$ cat config.mk
export PLATFORM = ihp-sg13g2
export DESIGN_NAME = traffic_conflict_monitor
export DESIGN_NICKNAME = d
export VERILOG_FILES = /design/src/rtl/traffic_conflict_monitor.sv
export SDC_FILE = /design/constraint.sdc
export NUM_CORES = 1
export LEC_CHECK = 0
export ABC_AREA = 1
export BUFFER_PORTS_ARGS = -buffer_cell sg13g2_buf_2
export CORE_MARGIN = 35
export CORE_UTILIZATION = 53
export DETAILED_ROUTE_END_ITERATION = 16
export PLACE_DENSITY = 0.81
export SETUP_SLACK_MARGIN = 0.5
export SYNTH_ARGS = -nofsm -noshare
export SYNTH_HDL_FRONTEND = slang
export SYNTH_SLANG_ARGS = --single-unit
$ cat constraint.sdc
create_clock -name clk -period 1.46 [get_ports clk]
set_clock_uncertainty 0.15 [all_clocks]
set_input_delay 0.219 -clock clk [delete_from_list [all_inputs] [get_ports clk]]
set_output_delay 0.219 -clock clk [all_outputs]
set_load 0.005 [all_outputs]
$ cat src/rtl/traffic_conflict_monitor.sv
// traffic_conflict_monitor: light-bus safety stage; optional stuck-pattern check enabled by MONITOR_STUCK_CHECK_EN
module traffic_conflict_monitor #(
  parameter int FILTER      = 2,
  parameter int START_TICKS = 4,
  parameter int STUCK_LIMIT = 16,
  parameter int FLASH_DIV   = 2
) (
  input  logic       clk,
  input  logic       rst_a,
  input  logic       tick_en,
  input  logic [2:0] mn_in,
  input  logic [2:0] ms_in,
  input  logic [2:0] le_in,
  input  logic [2:0] lw_in,
  input  logic       fault_clr,
  output logic [2:0] mn_out,
  output logic [2:0] ms_out,
  output logic [2:0] le_out,
  output logic [2:0] lw_out,
  output logic       fault,
  output logic [1:0] fault_code,
  output logic       flash
);
  localparam logic [11:0] RED4 = 12'b100100100100;
  localparam int VW = $clog2(FILTER + 1);
  localparam int SW = $clog2(START_TICKS + 1);
  localparam int FW = $clog2(FLASH_DIV + 1);
  localparam logic [VW-1:0] V_LAST = VW'(FILTER - 1);
  localparam logic [SW-1:0] S_LAST = SW'(START_TICKS - 1);
  localparam logic [FW-1:0] F_LAST = FW'(FLASH_DIV - 1);
  typedef enum logic [1:0] {STARTUP = 2'd0, MONITOR = 2'd1, FAULT = 2'd2} state_t;
  state_t state_q, state_d;
  logic [11:0] lights, out_q, out_d;
  logic [VW-1:0] viol_cnt_q, viol_cnt_d;
  logic [SW-1:0] start_cnt_q, start_cnt_d;
  logic [FW-1:0] flash_cnt_q, flash_cnt_d;
  logic flash_q, flash_d;
  logic [1:0] code_q, code_d;
  logic [2:0] nonred;
  logic invalid, conflict, viol, viol_fire, stuck_fire, enter, leave, to_mon, flash_tick;
  assign lights   = {mn_in, ms_in, le_in, lw_in};
  assign invalid  = !($onehot(mn_in) && $onehot(ms_in) && $onehot(le_in) && $onehot(lw_in));
  assign nonred   = 3'(mn_in != 3'b100) + 3'(ms_in != 3'b100) + 3'(le_in != 3'b100) + 3'(lw_in != 3'b100);
  assign conflict = nonred > 3'd1;
  assign viol      = invalid | conflict;
  assign viol_fire = viol && viol_cnt_q == V_LAST;
  assign enter      = state_q != FAULT && (viol_fire || stuck_fire);
  assign leave      = state_q == FAULT && fault_clr && !viol;
  assign to_mon     = state_q == STARTUP && tick_en && !enter && start_cnt_q == S_LAST;
  assign flash_tick = state_q == FAULT && tick_en && !leave;
`ifdef MONITOR_STUCK_CHECK_EN
  localparam int KW = $clog2(STUCK_LIMIT + 1);
  logic [11:0] prev_q;
  logic [KW-1:0] stuck_cnt_q, stuck_cnt_d;
  logic same;
  assign same       = lights == prev_q;
  assign stuck_fire = state_q == MONITOR && tick_en && same && stuck_cnt_q == KW'(STUCK_LIMIT - 1);
  // Stuck counter restarts on any input change or MONITOR entry and counts unchanged ticks in MONITOR
  always_comb
    stuck_cnt_d = (!same || to_mon) ? '0 : (state_q == MONITOR && tick_en) ? stuck_cnt_q + 1'b1 : stuck_cnt_q;
  // Previous light vector and stuck counter registers
  always_ff @(posedge clk or posedge rst_a)
    if (rst_a) begin
      prev_q      <= RED4;
      stuck_cnt_q <= '0;
    end else begin
      prev_q      <= lights;
      stuck_cnt_q <= stuck_cnt_d;
    end
`else
  logic unused_stuck;
  assign unused_stuck = STUCK_LIMIT != 0;
  assign stuck_fire   = 1'b0;
`endif
  // Next state, counters and lamp drive; fault entry outranks every other transition
  always_comb begin
    state_d     = enter ? FAULT : leave ? STARTUP : to_mon ? MONITOR : state_q;
    viol_cnt_d  = !viol ? '0 : (viol_cnt_q == V_LAST) ? viol_cnt_q : viol_cnt_q + 1'b1;
    start_cnt_d = (leave || to_mon) ? '0 : (state_q == STARTUP && tick_en && !enter) ? start_cnt_q + 1'b1 : start_cnt_q;
    flash_cnt_d = (enter || leave) ? '0 : flash_tick ? ((flash_cnt_q == F_LAST) ? '0 : flash_cnt_q + 1'b1) : flash_cnt_q;
    flash_d     = enter ? 1'b1 : leave ? 1'b0 : (flash_tick && flash_cnt_q == F_LAST) ? !flash_q : flash_q;
    code_d      = enter ? (invalid ? 2'b01 : conflict ? 2'b10 : 2'b11) : leave ? 2'b00 : code_q;
    out_d       = (state_d == FAULT) ? (flash_d ? RED4 : 12'h000) : (state_q == MONITOR && !viol) ? lights : RED4;
  end
  // State and datapath registers
  always_ff @(posedge clk or posedge rst_a)
    if (rst_a) begin
      state_q     <= STARTUP;
      viol_cnt_q  <= '0;
      start_cnt_q <= '0;
      flash_cnt_q <= '0;
      flash_q     <= 1'b0;
      code_q      <= 2'b00;
      out_q       <= RED4;
    end else begin
      state_q     <= state_d;
      viol_cnt_q  <= viol_cnt_d;
      start_cnt_q <= start_cnt_d;
      flash_cnt_q <= flash_cnt_d;
      flash_q     <= flash_d;
      code_q      <= code_d;
      out_q       <= out_d;
    end
  assign {mn_out, ms_out, le_out, lw_out} = out_q;
  assign fault      = state_q == FAULT;
  assign fault_code = code_q;
  assign flash      = flash_q;
endmodule

* Word level (Yosys, flattened, before mapping)
Cells that the tools add are included.
** Storage, ports and cells
- Bits in registers :: 24
- Bits of input ports :: 16
- Output and inout bits :: 16
- Logic and storage cells :: 84
** Cells by class
- Add/sub/neg operators :: 14
- $lt $le $gt $ge :: 1
- Eq/ne operators :: 16
- Multiplexer cells :: 20
- Bitwise logic cells :: 1
- Reductions and logical operators :: 25
** Operators by type and width (number)
- 12-bit two-way mux :: 3
- 2-bit two-way mux :: 11
- 2-bit by 1-bit equality test with 1-bit output (second input constant) :: 7
- 1-bit logical AND :: 14
- 3-bit inequality test (second input constant) :: 4
- 1-bit by 1-bit adder with 2-bit output :: 5
- 2-bit by 1-bit adder with 2-bit output :: 4
- 3-bit two-way mux :: 2
- 2-bit nonzero test :: 3
- 1-bit logical NOT :: 5
- 2-bit by 1-bit adder with 2-bit output (second input constant) :: 2
- 2-bit equality test (second input constant) :: 2
- 1-bit two-way mux :: 4
- 2-bit inequality test (second input constant) :: 2
- 2-bit by 1-bit adder with 3-bit output :: 1
- 3-bit by 1-bit adder with 3-bit output :: 1
- 3-bit by 1-bit adder with 3-bit output (second input constant) :: 1
- 3-bit by 2-bit equality test with 1-bit output (second input constant) :: 1
- 3-bit by 1-bit > comparator with 1-bit output (second input constant) :: 1
- 2-bit logical NOT :: 1
- 1-bit logical OR :: 2
- 1-bit OR :: 1

* Longest topological paths before layout
Gate-level depths: netlist of the first run.
- Depth after elaboration :: 18
- Mapped depth :: 14
- Depth with buffers taken out :: 14

* Least setup slack after synthesis of the first run
OpenSTA, ideal clock, no wires.
- Path type :: input port to flip-flop
- From :: in ms_in[1]
- To :: reg out_q[11]
- Library setup time :: 0.123 ns
- Arrival time :: 1.045 ns
- Required time :: 1.187 ns
- Slack :: 0.142 ns
- Stages on the path :: 10
- Path buffers :: 0
- Cells stage by stage :: inv_4 > nand3_1 > nand2_1 > nand2_2 > nor2_2 > nand3_1 > nor2_2 > a21oi_2 > nor2b_2 > a21oi_1
** Between the ends
- Word-level cells in the longest chain between the ends :: 18
- Elaborated cells between the ends (all ways) :: 34
- Classes of those cells :: add/sub (5); order compare (1); eq/ne (3); mux (9); bitwise (1); reduce/logical (15)
** Ends and longest elaborated chain
- start, declared :: line 12 : input logic [2:0] ms_in,
- parallel branches: the longest is 7 deep, another holds 2-bit by 1-bit adder with 3-bit output
- 1-bit OR * :: line 45 : assign viol = invalid | conflict;
- 1-bit logical AND :: line 46 : assign viol_fire = viol && viol_cnt_q == V_LAST;
- 1-bit logical AND :: line 47 : assign enter = state_q != FAULT && (viol_fire || stuck_fire);
- 1-bit logical NOT :: line 49 : assign to_mon = state_q == STARTUP && tick_en && !enter && start_cnt_q == S_LAST;
- 1-bit logical AND (2 in a row) :: line 49
- 2-bit two-way mux (2 in a row) :: line 77 : state_d = enter ? FAULT : leave ? STARTUP : to_mon ? MONITOR : state_q;
- 2-bit two-way mux * :: line 77
- via state_d[1] :: line 32 : state_t state_q, state_d;
- 2-bit equality test * :: line 83 : out_d = (state_d == FAULT) ? (flash_d ? RED4 : 12'h000) : (state_q == MONITOR && !viol) ? lights : RED4;
- 12-bit two-way mux * :: line 83
- end signal, assigned :: line 102 : out_q <= out_d;
- end, declared :: line 33 : logic [11:0] lights, out_q, out_d;
Mark *: on every way through the listed nets, which the timed path passes.
A chain may end at the register's enable or synchronous reset.

* Final worst setup path of the first run
- From :: in mn_in[1]
- To :: reg code_q[0], in the netlist fault_code[0]
** Between the ends
- Word-level cells in the longest chain between the ends :: 11
- Elaborated cells between the ends (all ways) :: 21
- Classes of those cells :: add/sub (5); order compare (1); eq/ne (2); mux (3); bitwise (1); reduce/logical (9)
** Ends and longest elaborated chain
- start, declared :: line 11 : input logic [2:0] mn_in,
- parallel branches: the longest is 11 deep, another holds 2-bit by 1-bit adder with 3-bit output
- end signal, assigned :: line 101 : code_q <= code_d;
- end, declared :: line 38 : logic [1:0] code_q, code_d;
Several ways; the timed one is not identified.

==> results.md, run 1 <==
- Setup crit end kind: register
- Cell Chain, Critical Path: buf_16, inv_8, nand3_1, nand2_1, nand2_2, nor2_2, buf_1, buf_1, buf_1, buf_1, buf_1, buf_1, inv_2, o21ai_1, nand2_1
- CP Launch Type: primary input
- Setup Viol. Count Final: 0
- Worst Max-Slew Pin Slew: 208 ps
- RSZ-0062 raised after global routing: true
- Status: complete, no violations
- DRT Wirelength: 5.05 mm
- Vias: 1,118
- Worst Path Max Fanout: 4
- Tot GR Track Use: 0.0366
- Sw power: 0.000237 W
- First-pass GRT wire length: 7.20 mm
- Dpl cells: 188
- Slew Limit Fails: 0
- Xor/xnor share of the synthesized area: 0
- Design Power: 0.00136 W
- Crit path max-delay cell type: nand3_1
- Fin cells: 210
- Core Box Area: 0.00383 mm²
- Distinct cells, synth: 18
- Yosys top cell area share: 0.550
- Fin crit share: 0.945
- Syn nets: 159
- Chip width: 134 µm
- Comb pwr share: 0.155
- Simple-gate area share of the yosys netlist: 0.282
- FILL cells: 146
- Sink Count: 24
- Remaining antenna violation count: 0
- Util after Layout: 0.827
- Worst slack at placement: -81.2 ps
- Critical Path RT: 1410 ps
- Fmax: 0.725 GHz
- N_taps: 0
- # IOs: 32
- Share of power burned in registers: 0.702
- Clock share of power: 0.143
- Initial Util: 0.558
- Crit path time final: 1380 ps
- Via density: 5.32
- PD cells: 429 mW/mm²
- First-pass DRT Iterations: 4
- Crit path top cell by count: buf_1
- I/O Buffers: 31
- Crit-path max cell delay: 130 ps
- Clk buf depth: 2
- Wire per inst: 24.0 µm
- Vias in the first global route: 1,122
- Leak Pwr: 73.9 nW
- Mapped cell area: 0.00214 mm²
- Setup ws final: 80.2 ps
- Worst-skew pair later-pin latency: 200 ps
- Synth area leader: dfrbpq_1
- Root Driver: buf_2
- Antenna cells: 0
- RePlAce Congestion: 0.495
- Initial antenna violation count: 0
- Remaining Overflow, GRT: 0
- Sequential element share of the synthesized area: 0.550
- Largest net degree at the start of global routing: 8
- # rows: 16
- Warnings from Yosys: 1
- Post-synth top cells: nand2_1 (27), dfrbpq_1 (24), nor2_1 (19)
- WS Path Type: primary input to register
- Compound-Gate Fraction of Synth Area: 0.0874
- Worst-path clk slew: 70 ps
- VDD IR-drop max: 3560 µV
- FF+latch count, synth: 24
- Most common cell in the netlist: nand2_1
- Sw Ratio: 0.175
- CP Data Arrival Time: 1330 ps
- Synth Instances: 143
- CTS Buf Count: 5
- Rel. slew slack: 0.917
- Synth Flop Type: dfrbpq_1
- Share of cells above drive strength 1: 0.448
- Max-fanout violation count: 0
- Synthesis-to-layout area growth: 48.1%
- Hold WS: 41.9 ps
- Largest family of logic cells by synthesized area: simple AND/OR/NAND/NOR gates
- Synth area leaders: dfrbpq_1 (55%), nand2_1 (9.2%), nor2_1 (6.4%)
- Die Y: 134 µm
- Fin nets: 228
- DP HPWL: 3.70 mm
- Pint: 0.00112 W
- Detailed-route DRC error count: 0
- Min-delay worst type: primary input to register
- Post-synthesis mux area share: 0
- DRT iter0 DRCs: 62
- Endpoints failing hold: 0
- Syn Area/Cell: 15.0 µm²
- H-tree depth: 2
- Die area: 0.0178 mm²
- Max Cap Viol: 0
- CTS tree: built
critical path, delay by kind of cell:
kind,cells,cell delay (ps)
compound gates,1,80
buf+inv,9,580
simple gates,5,450
state kept, by name, summed over array words and instances, names as in the netlist:
name	flops
start_cnt_q	3
fault_code	2
out_q	12
viol_cnt_q	2
flash_cnt_q	2
state_q	2
flash	1
power groups by stage:
stage               clock network (W)   logic, W  registers (W)
floorplan                           0  0.0000797       0.000966
global placement                    0   0.000159       0.000968
detailed placement                  0   0.000166       0.000969
CTS                          0.000201   0.000186       0.000953
global route                 0.000220   0.000234       0.000954
finish                       0.000194   0.000211       0.000953
path summary, 6_finish.rpt:
kind	to	cells after the start	slack [ps]	from
max	fault_code[0]	15	80	mn_in[1]
min	out_q[1]	2	40	lw_in[1]
max reg2reg	out_q[11]	10	230	state_q[1]
min reg2reg	viol_cnt_q[1]	1	140	viol_cnt_q[1]
max in group asynchronous	flash_cnt_q[0]	3	780	rst_a
min in group asynchronous	viol_cnt_q[1]	2	100	rst_a
cells in the final DEF (no fill, tap or decap), drive strengths merged, types with 2 or more instances in the layout:
master,Yosys,final
nor2,22,22
nand3,6,6
nor3,2,2
dfrbpq,24,24
inv,25,25
nor2b,6,6
nand2,34,34
buf,1,67
o21ai,4,4
nand4,2,2
a21oi,16,16
kinds of logic after synthesis:
kind of cell / after synthesis
simple gates: 73
buf+inv: 26
flops: 24
compound gates: 20
layout make-up:
cell class	count	area (µm²)	area share
Clock buffer	5	45.4	0.0143
Sequential cell	24	1180	0.372
Inverter	25	218	0.0687
Timing Repair Buffer	63	844	0.266
Multi-Input combinational cell	93	884	0.279
layer usage:
| metal | global-route usage | vias up | wire [µm] |
|---|---|---|---|
| Metal3 | 0.0544 | 39 | 1940 |
| Metal5 | 0 | - | 0 |
| Metal4 | 0 | 0 | 175 |
| Metal1 | - | 599 | - |
| Metal2 | 0.0964 | 480 | 2930 |
what timing repair did:
action | in CTS | in global routing
setup buffers | 12 | 4
hold buffers | 0 | 1
resized for setup | 31 | 22
setup endpoints to repair | 24 | 24
endpoints found under the hold margin | 0 | 1
pin swaps | 22 | 14
metrics by stage:
stage	setup TNS (ps)	area, µm²
global placement	-100	2570
finish	0	3170
global route	0	3170
CTS	0	2930
floorplan	0	2180
detailed placement	-518	2570
(Power assumes the default switching activity.)
==> run 2, diff against run 1 <==
--- a/config.mk
+++ b/config.mk
@@ -7,7 +7,6 @@
 export LEC_CHECK = 0
 export ABC_AREA = 1
 export BUFFER_PORTS_ARGS = -buffer_cell sg13g2_buf_2
-export CORE_MARGIN = 35
 export CORE_UTILIZATION = 53
 export DETAILED_ROUTE_END_ITERATION = 16
 export PLACE_DENSITY = 0.81
==> results.md, run 2 (same netlist as run 1, synthesis figures left out) <==
- Status: complete, no violations
- Min-delay worst type: primary input to register
- Leak Pwr: 66.7 nW
- RePlAce Congestion: 0.489
- PD cells: 419 mW/mm²
- Crit Reg-Reg Startpoint: viol_cnt_q[0]
- Via density: 5.71
- Crit path time final: 1410 ps
- Initial Util: 0.563
- Vias in the first global route: 1,212
- Largest registers: out_q x12, start_cnt_q x3
- Worst Max-Slew Pin Slew: 228 ps
- Slew Limit Fails: 0
- Critical Path RT: 1390 ps
- Die area: 0.00971 mm²
- Setup crit end: out_q[2]
- Cell Area, Placed: 0.00255 mm²
- R2r endpoint: out_q[2]
- # IOs: 32
- Core Box Area: 0.00380 mm²
- Wire per inst: 23.8 µm
- Max-fanout violation count: 0
- Worst R2R Setup Slack: 180 ps
- DRT Wirelength: 5.34 mm
- Worst-skew pair later-pin latency: 200 ps
- Largest net degree at the start of global routing: 9
- Rel. slew slack: 0.909
- Tot GR Track Use: 0.0768
- Root Driver: buf_2
- Share of cells above drive strength 1: 0.424
- N_taps: 0
- Synthesis-to-layout area growth: 53.5%
- First-pass GRT wire length: 7.96 mm
- CP Data Arrival Time: 1350 ps
- Fin area: 0.00328 mm²
- Endpoints failing hold: 0
- CTS tree: built
- Max reg flops: 12
- Clk buf depth: 2
- Worst-path clk slew: 60 ps
- Max Cap Viol: 0
- Most frequent cells in the layout: buf_1 (35), buf_2 (32), dfrbpq_1 (22)
- Commonest non-fill, non-tap cell in the layout: buf_1
- Die Y: 98.5 µm
- Vias: 1,280
- Biggest register: out_q
- Initial antenna violation count: 0
- Setup crit end kind: register
- Sink Count: 24
- Worst R2R Path Depth: 10
- DP HPWL: 3.14 mm
- I/O Buffers: 31
- Remaining Overflow, GRT: 0
- Hold WS: 37.6 ps
- RSZ-0062 raised after global routing: true
- Worst Path Max Fanout: 5
- # rows: 16
- Worst slack at placement: -94.3 ps
- First-pass DRT Iterations: 4
- Fmax: 0.708 GHz
- Antenna cells: 0
- Crit. Startpoint: le_in[1]
- Fin nets: 242
- VDD IR-drop max: 5570 µV
- WS Path Type: primary input to register
- FILL cells: 130
- CTS Buf Count: 5
- Fin crit share: 0.968
- Setup Viol. Count Final: 0
- Setup ws final: 46.9 ps
- H-tree depth: 2
- Setup TNS: 0 ps
- Remaining antenna violation count: 0
- Detailed-route DRC error count: 0
- Chip width: 98.5 µm
- DRT iter0 DRCs: 184
- CP Launch Type: primary input
[run 2: cell count changes in the layout (fill, tap and decap cells not counted), sizes merged]
cell  previous run  this run
buf             67        81
[run 2: area by class of cell]
| cell class | instances | area, µm² | area share |
|---|---|---|---|
| inverters | 25 | 221 | 0.0674 |
| flip-flops and latches | 24 | 1180 | 0.359 |
| repair buffers | 77 | 954 | 0.291 |
| clock buffers | 5 | 45.4 | 0.0138 |
| multi-input cells | 93 | 884 | 0.269 |
[run 2: what timing repair did]
item	in CTS	in global routing
hold buffers	1	0
setup endpoints to repair	23	24
setup buffers	21	10
endpoints found under the hold margin	1	0
pin swaps	26	13
resized for setup	43	16
[run 2: routing by layer]
| metal | vias up | routed length (µm) | track usage |
|---|---|---|---|
| Metal1 | 629 | - | - |
| Metal2 | 566 | 2940 | 0.219 |
| Metal3 | 85 | 1760 | 0.0924 |
| Metal4 | 0 | 635 | 0.0144 |
| Metal5 | - | 0 | 0 |
[run 2: how the worst min path moves through the flow]
stage | slack (ps) | depth (start not counted) | to | startpoint
2_1_floorplan | 110 | 1 | viol_cnt_q[1] | viol_cnt_q[1]
3_3_place_gp | 120 | 1 | viol_cnt_q[1] | viol_cnt_q[1]
3_5_place_dp | 120 | 1 | flash_cnt_q[1] | flash_cnt_q[1]
4_1_cts | 30 | 2 | out_q[1] | lw_in[1]
5_1_grt | 10 | 2 | out_q[1] | lw_in[1]
6_report | 40 | 2 | out_q[0] | lw_in[0]
[run 2: through the flow]
stage,std cells,utilization,power (W)
after global placement,187,0.671,0.00112
after CTS,214,0.805,0.00135
after global routing,224,0.864,0.00143
after floorplan,143,-,0.00105
after detailed placement,187,0.671,0.00113
final,224,0.864,0.00138
[run 2: report_power, final]
part | switching, W | internal (W)
clock network | 0.000128 | 0.0000685
logic | 0.000110 | 0.000114
registers | 0.0000153 | 0.000941
total | 0.000254 | 0.00112
[run 2: critical path, stage by stage]
cell and delay, ps:
buf_16 60, inv_8 20, nand3_1 130, nand2_1 80, nand2_2 60, nor2_2 110, nand3_1 180, buf_2 130
nand3_1 40, nand2_1 60, nand2_2 50, nand2_2 60, nand2_2 80, a21oi_2 70
==> run 3, diff against run 2 <==
--- a/config.mk
+++ b/config.mk
@@ -7,9 +7,12 @@
 export LEC_CHECK = 0
 export ABC_AREA = 1
 export BUFFER_PORTS_ARGS = -buffer_cell sg13g2_buf_2
-export CORE_UTILIZATION = 53
+export CELL_PAD_IN_SITES_DETAIL_PLACEMENT = 1
+export CELL_PAD_IN_SITES_GLOBAL_PLACEMENT = 1
+export CORE_ASPECT_RATIO = 0.8
+export CORE_UTILIZATION = 41
 export DETAILED_ROUTE_END_ITERATION = 16
-export PLACE_DENSITY = 0.81
+export PLACE_DENSITY_LB_ADDON = 0.1
 export SETUP_SLACK_MARGIN = 0.5
 export SYNTH_ARGS = -nofsm -noshare
 export SYNTH_HDL_FRONTEND = slang
==> results.md, run 3 (same netlist as run 1, synthesis figures left out) <==
- Status: finished, violations left
- Failing checks: negative setup slack
- Crit path time final: 1480 ps
- Largest registers: out_q x12, start_cnt_q x3
- Fin nets: 249
- HP Start: mn_in[0]
- CP Launch Type: primary input
- Antenna cells: 0
- Core Box Area: 0.00485 mm²
- Setup crit end kind: register
- Wire per inst: 27.4 µm
- CP Data Arrival Time: 1400 ps
- Root Driver: buf_4
- Max Cap Viol: 0
- Sink Count: 24
- DRT iter0 DRCs: 147
- N_taps: 0
- Die area: 0.0115 mm²
- Biggest register: out_q
- Fmax: 0.676 GHz
- Worst Max-Slew Pin Slew: 275 ps
- Min-delay worst type: primary input to register
- Tot GR Track Use: 0.0675
- Fin area: 0.00324 mm²
- Design Power: 0.00144 W
- # IOs: 32
- RSZ-0062 raised after global routing: true
- Initial Util: 0.441
- Share of cells above drive strength 1: 0.437
- Clk buf depth: 2
- Crit Reg-Reg Startpoint: state_q[1]
- Max-fanout violation count: 0
- Endpoints failing hold: 0
- VDD IR-drop max: 5150 µV
- Worst Path Max Fanout: 6
- First-pass DRT Iterations: 4
- Die Y: 99.6 µm
- Largest net degree at the start of global routing: 9
- Leak Pwr: 96.5 nW
- DP HPWL: 3.48 mm
- Initial antenna violation count: 0
- Hold_buf cts: 0
- Setup TNS: -54.4 ps
- Crit. Startpoint: ms_in[0]
- H-tree depth: 2
- Most frequent cells in the layout: buf_1 (37), buf_2 (36), dfrbpq_1 (23)
- Remaining Overflow, GRT: 0
- Via density: 5.66
- RePlAce Congestion: 0.475
- Worst-path clk slew: 40 ps
- Fin crit share: 1.01
- DRT Wirelength: 6.33 mm
- CTS tree: built
- Setup ws final: -18.3 ps
- WS Path Type: primary input to register
- First-pass GRT wire length: 8.37 mm
- Critical Path RT: 1380 ps
- CTS Buf Count: 5
- Rel. slew slack: 0.890
- Commonest non-fill, non-tap cell in the layout: buf_1
- Synthesis-to-layout area growth: 51.4%
- Vias in the first global route: 1,309
- FILL cells: 338
- I/O Buffers: 31
- Slew Limit Fails: 0
- Remaining antenna violation count: 0
- Worst-skew pair later-pin latency: 200 ps
- Detailed-route DRC error count: 0
- Cell Area, Placed: 0.00257 mm²
- Setup Viol. Count Final: 5
- # rows: 16
- Chip width: 116 µm
- Max reg flops: 12
- Hold WS: 27.3 ps
- PD cells: 445 mW/mm²
- Vias: 1,307
==> run 3: cell types whose count changed in the layout (fill, tap and decap cells not counted), sizes merged <==
cell	previous run	this run
buf	81	89
dlygate4sd3	1	0
==> run 3: final timing paths <==
path                                   to  slack, ps  cells past startpoint
min reg2reg                start_cnt_q[2]        130                      1
min                              out_q[9]         30                      3
max in group asynchronous        out_q[7]        730                      3
min in group asynchronous        out_q[9]         90                      2
max                              out_q[5]        -20                     13
max reg2reg                      out_q[5]        150                      8
==> run 3: critical path: stages <==
cell	delay [ps]
buf_8	60
inv_4	30
nand3_1	170
nor2_1	140
nand2_2	70
nand2_2	50
nand3_1	90
buf_4	110
nor2_2	110
a21oi_2	100
buf_1	100
a21oi_1	100
a21oi_1	50
==> run 3: what timing repair did <==
action	in CTS	in global routing
pin swaps	22	23
setup buffers	28	9
gates resized for setup	22	33
setup endpoints to repair	24	25
gates cloned	0	0
==> run 3: power by group <==
part	switching, W	total, W	internal, W
clock network	0.000142	0.000268	0.000126
logic	0.000107	0.000215	0.000108
registers	0.0000131	0.000959	0.000945
==> run 3: metal layers <==
metal	wire length (µm)	part of all wire	up-vias	global-route usage
Metal1	-	-	640	-
Metal2	3450	0.55	629	0.183
Metal3	2590	0.41	38	0.101
Metal4	291	0.046	0	0
Metal5	0	0	-	0
==> run 3: final cells by class <==
class                   count  area [µm²]  area share
multi-input cells          93         889       0.275
inverters                  25         210      0.0650
repair buffers             84         889       0.275
clock buffers               5        72.6      0.0224
flip-flops and latches     24        1180       0.364
==> run 3: metrics by stage <==
stage               worst slack, ps  utilization  std cells
floorplan                       156            -        143
global placement              -18.5        0.529        189
detailed placement             -137        0.529        189
CTS                             121        0.613        222
global route                   -130        0.668        231
finish                        -18.3        0.668        231
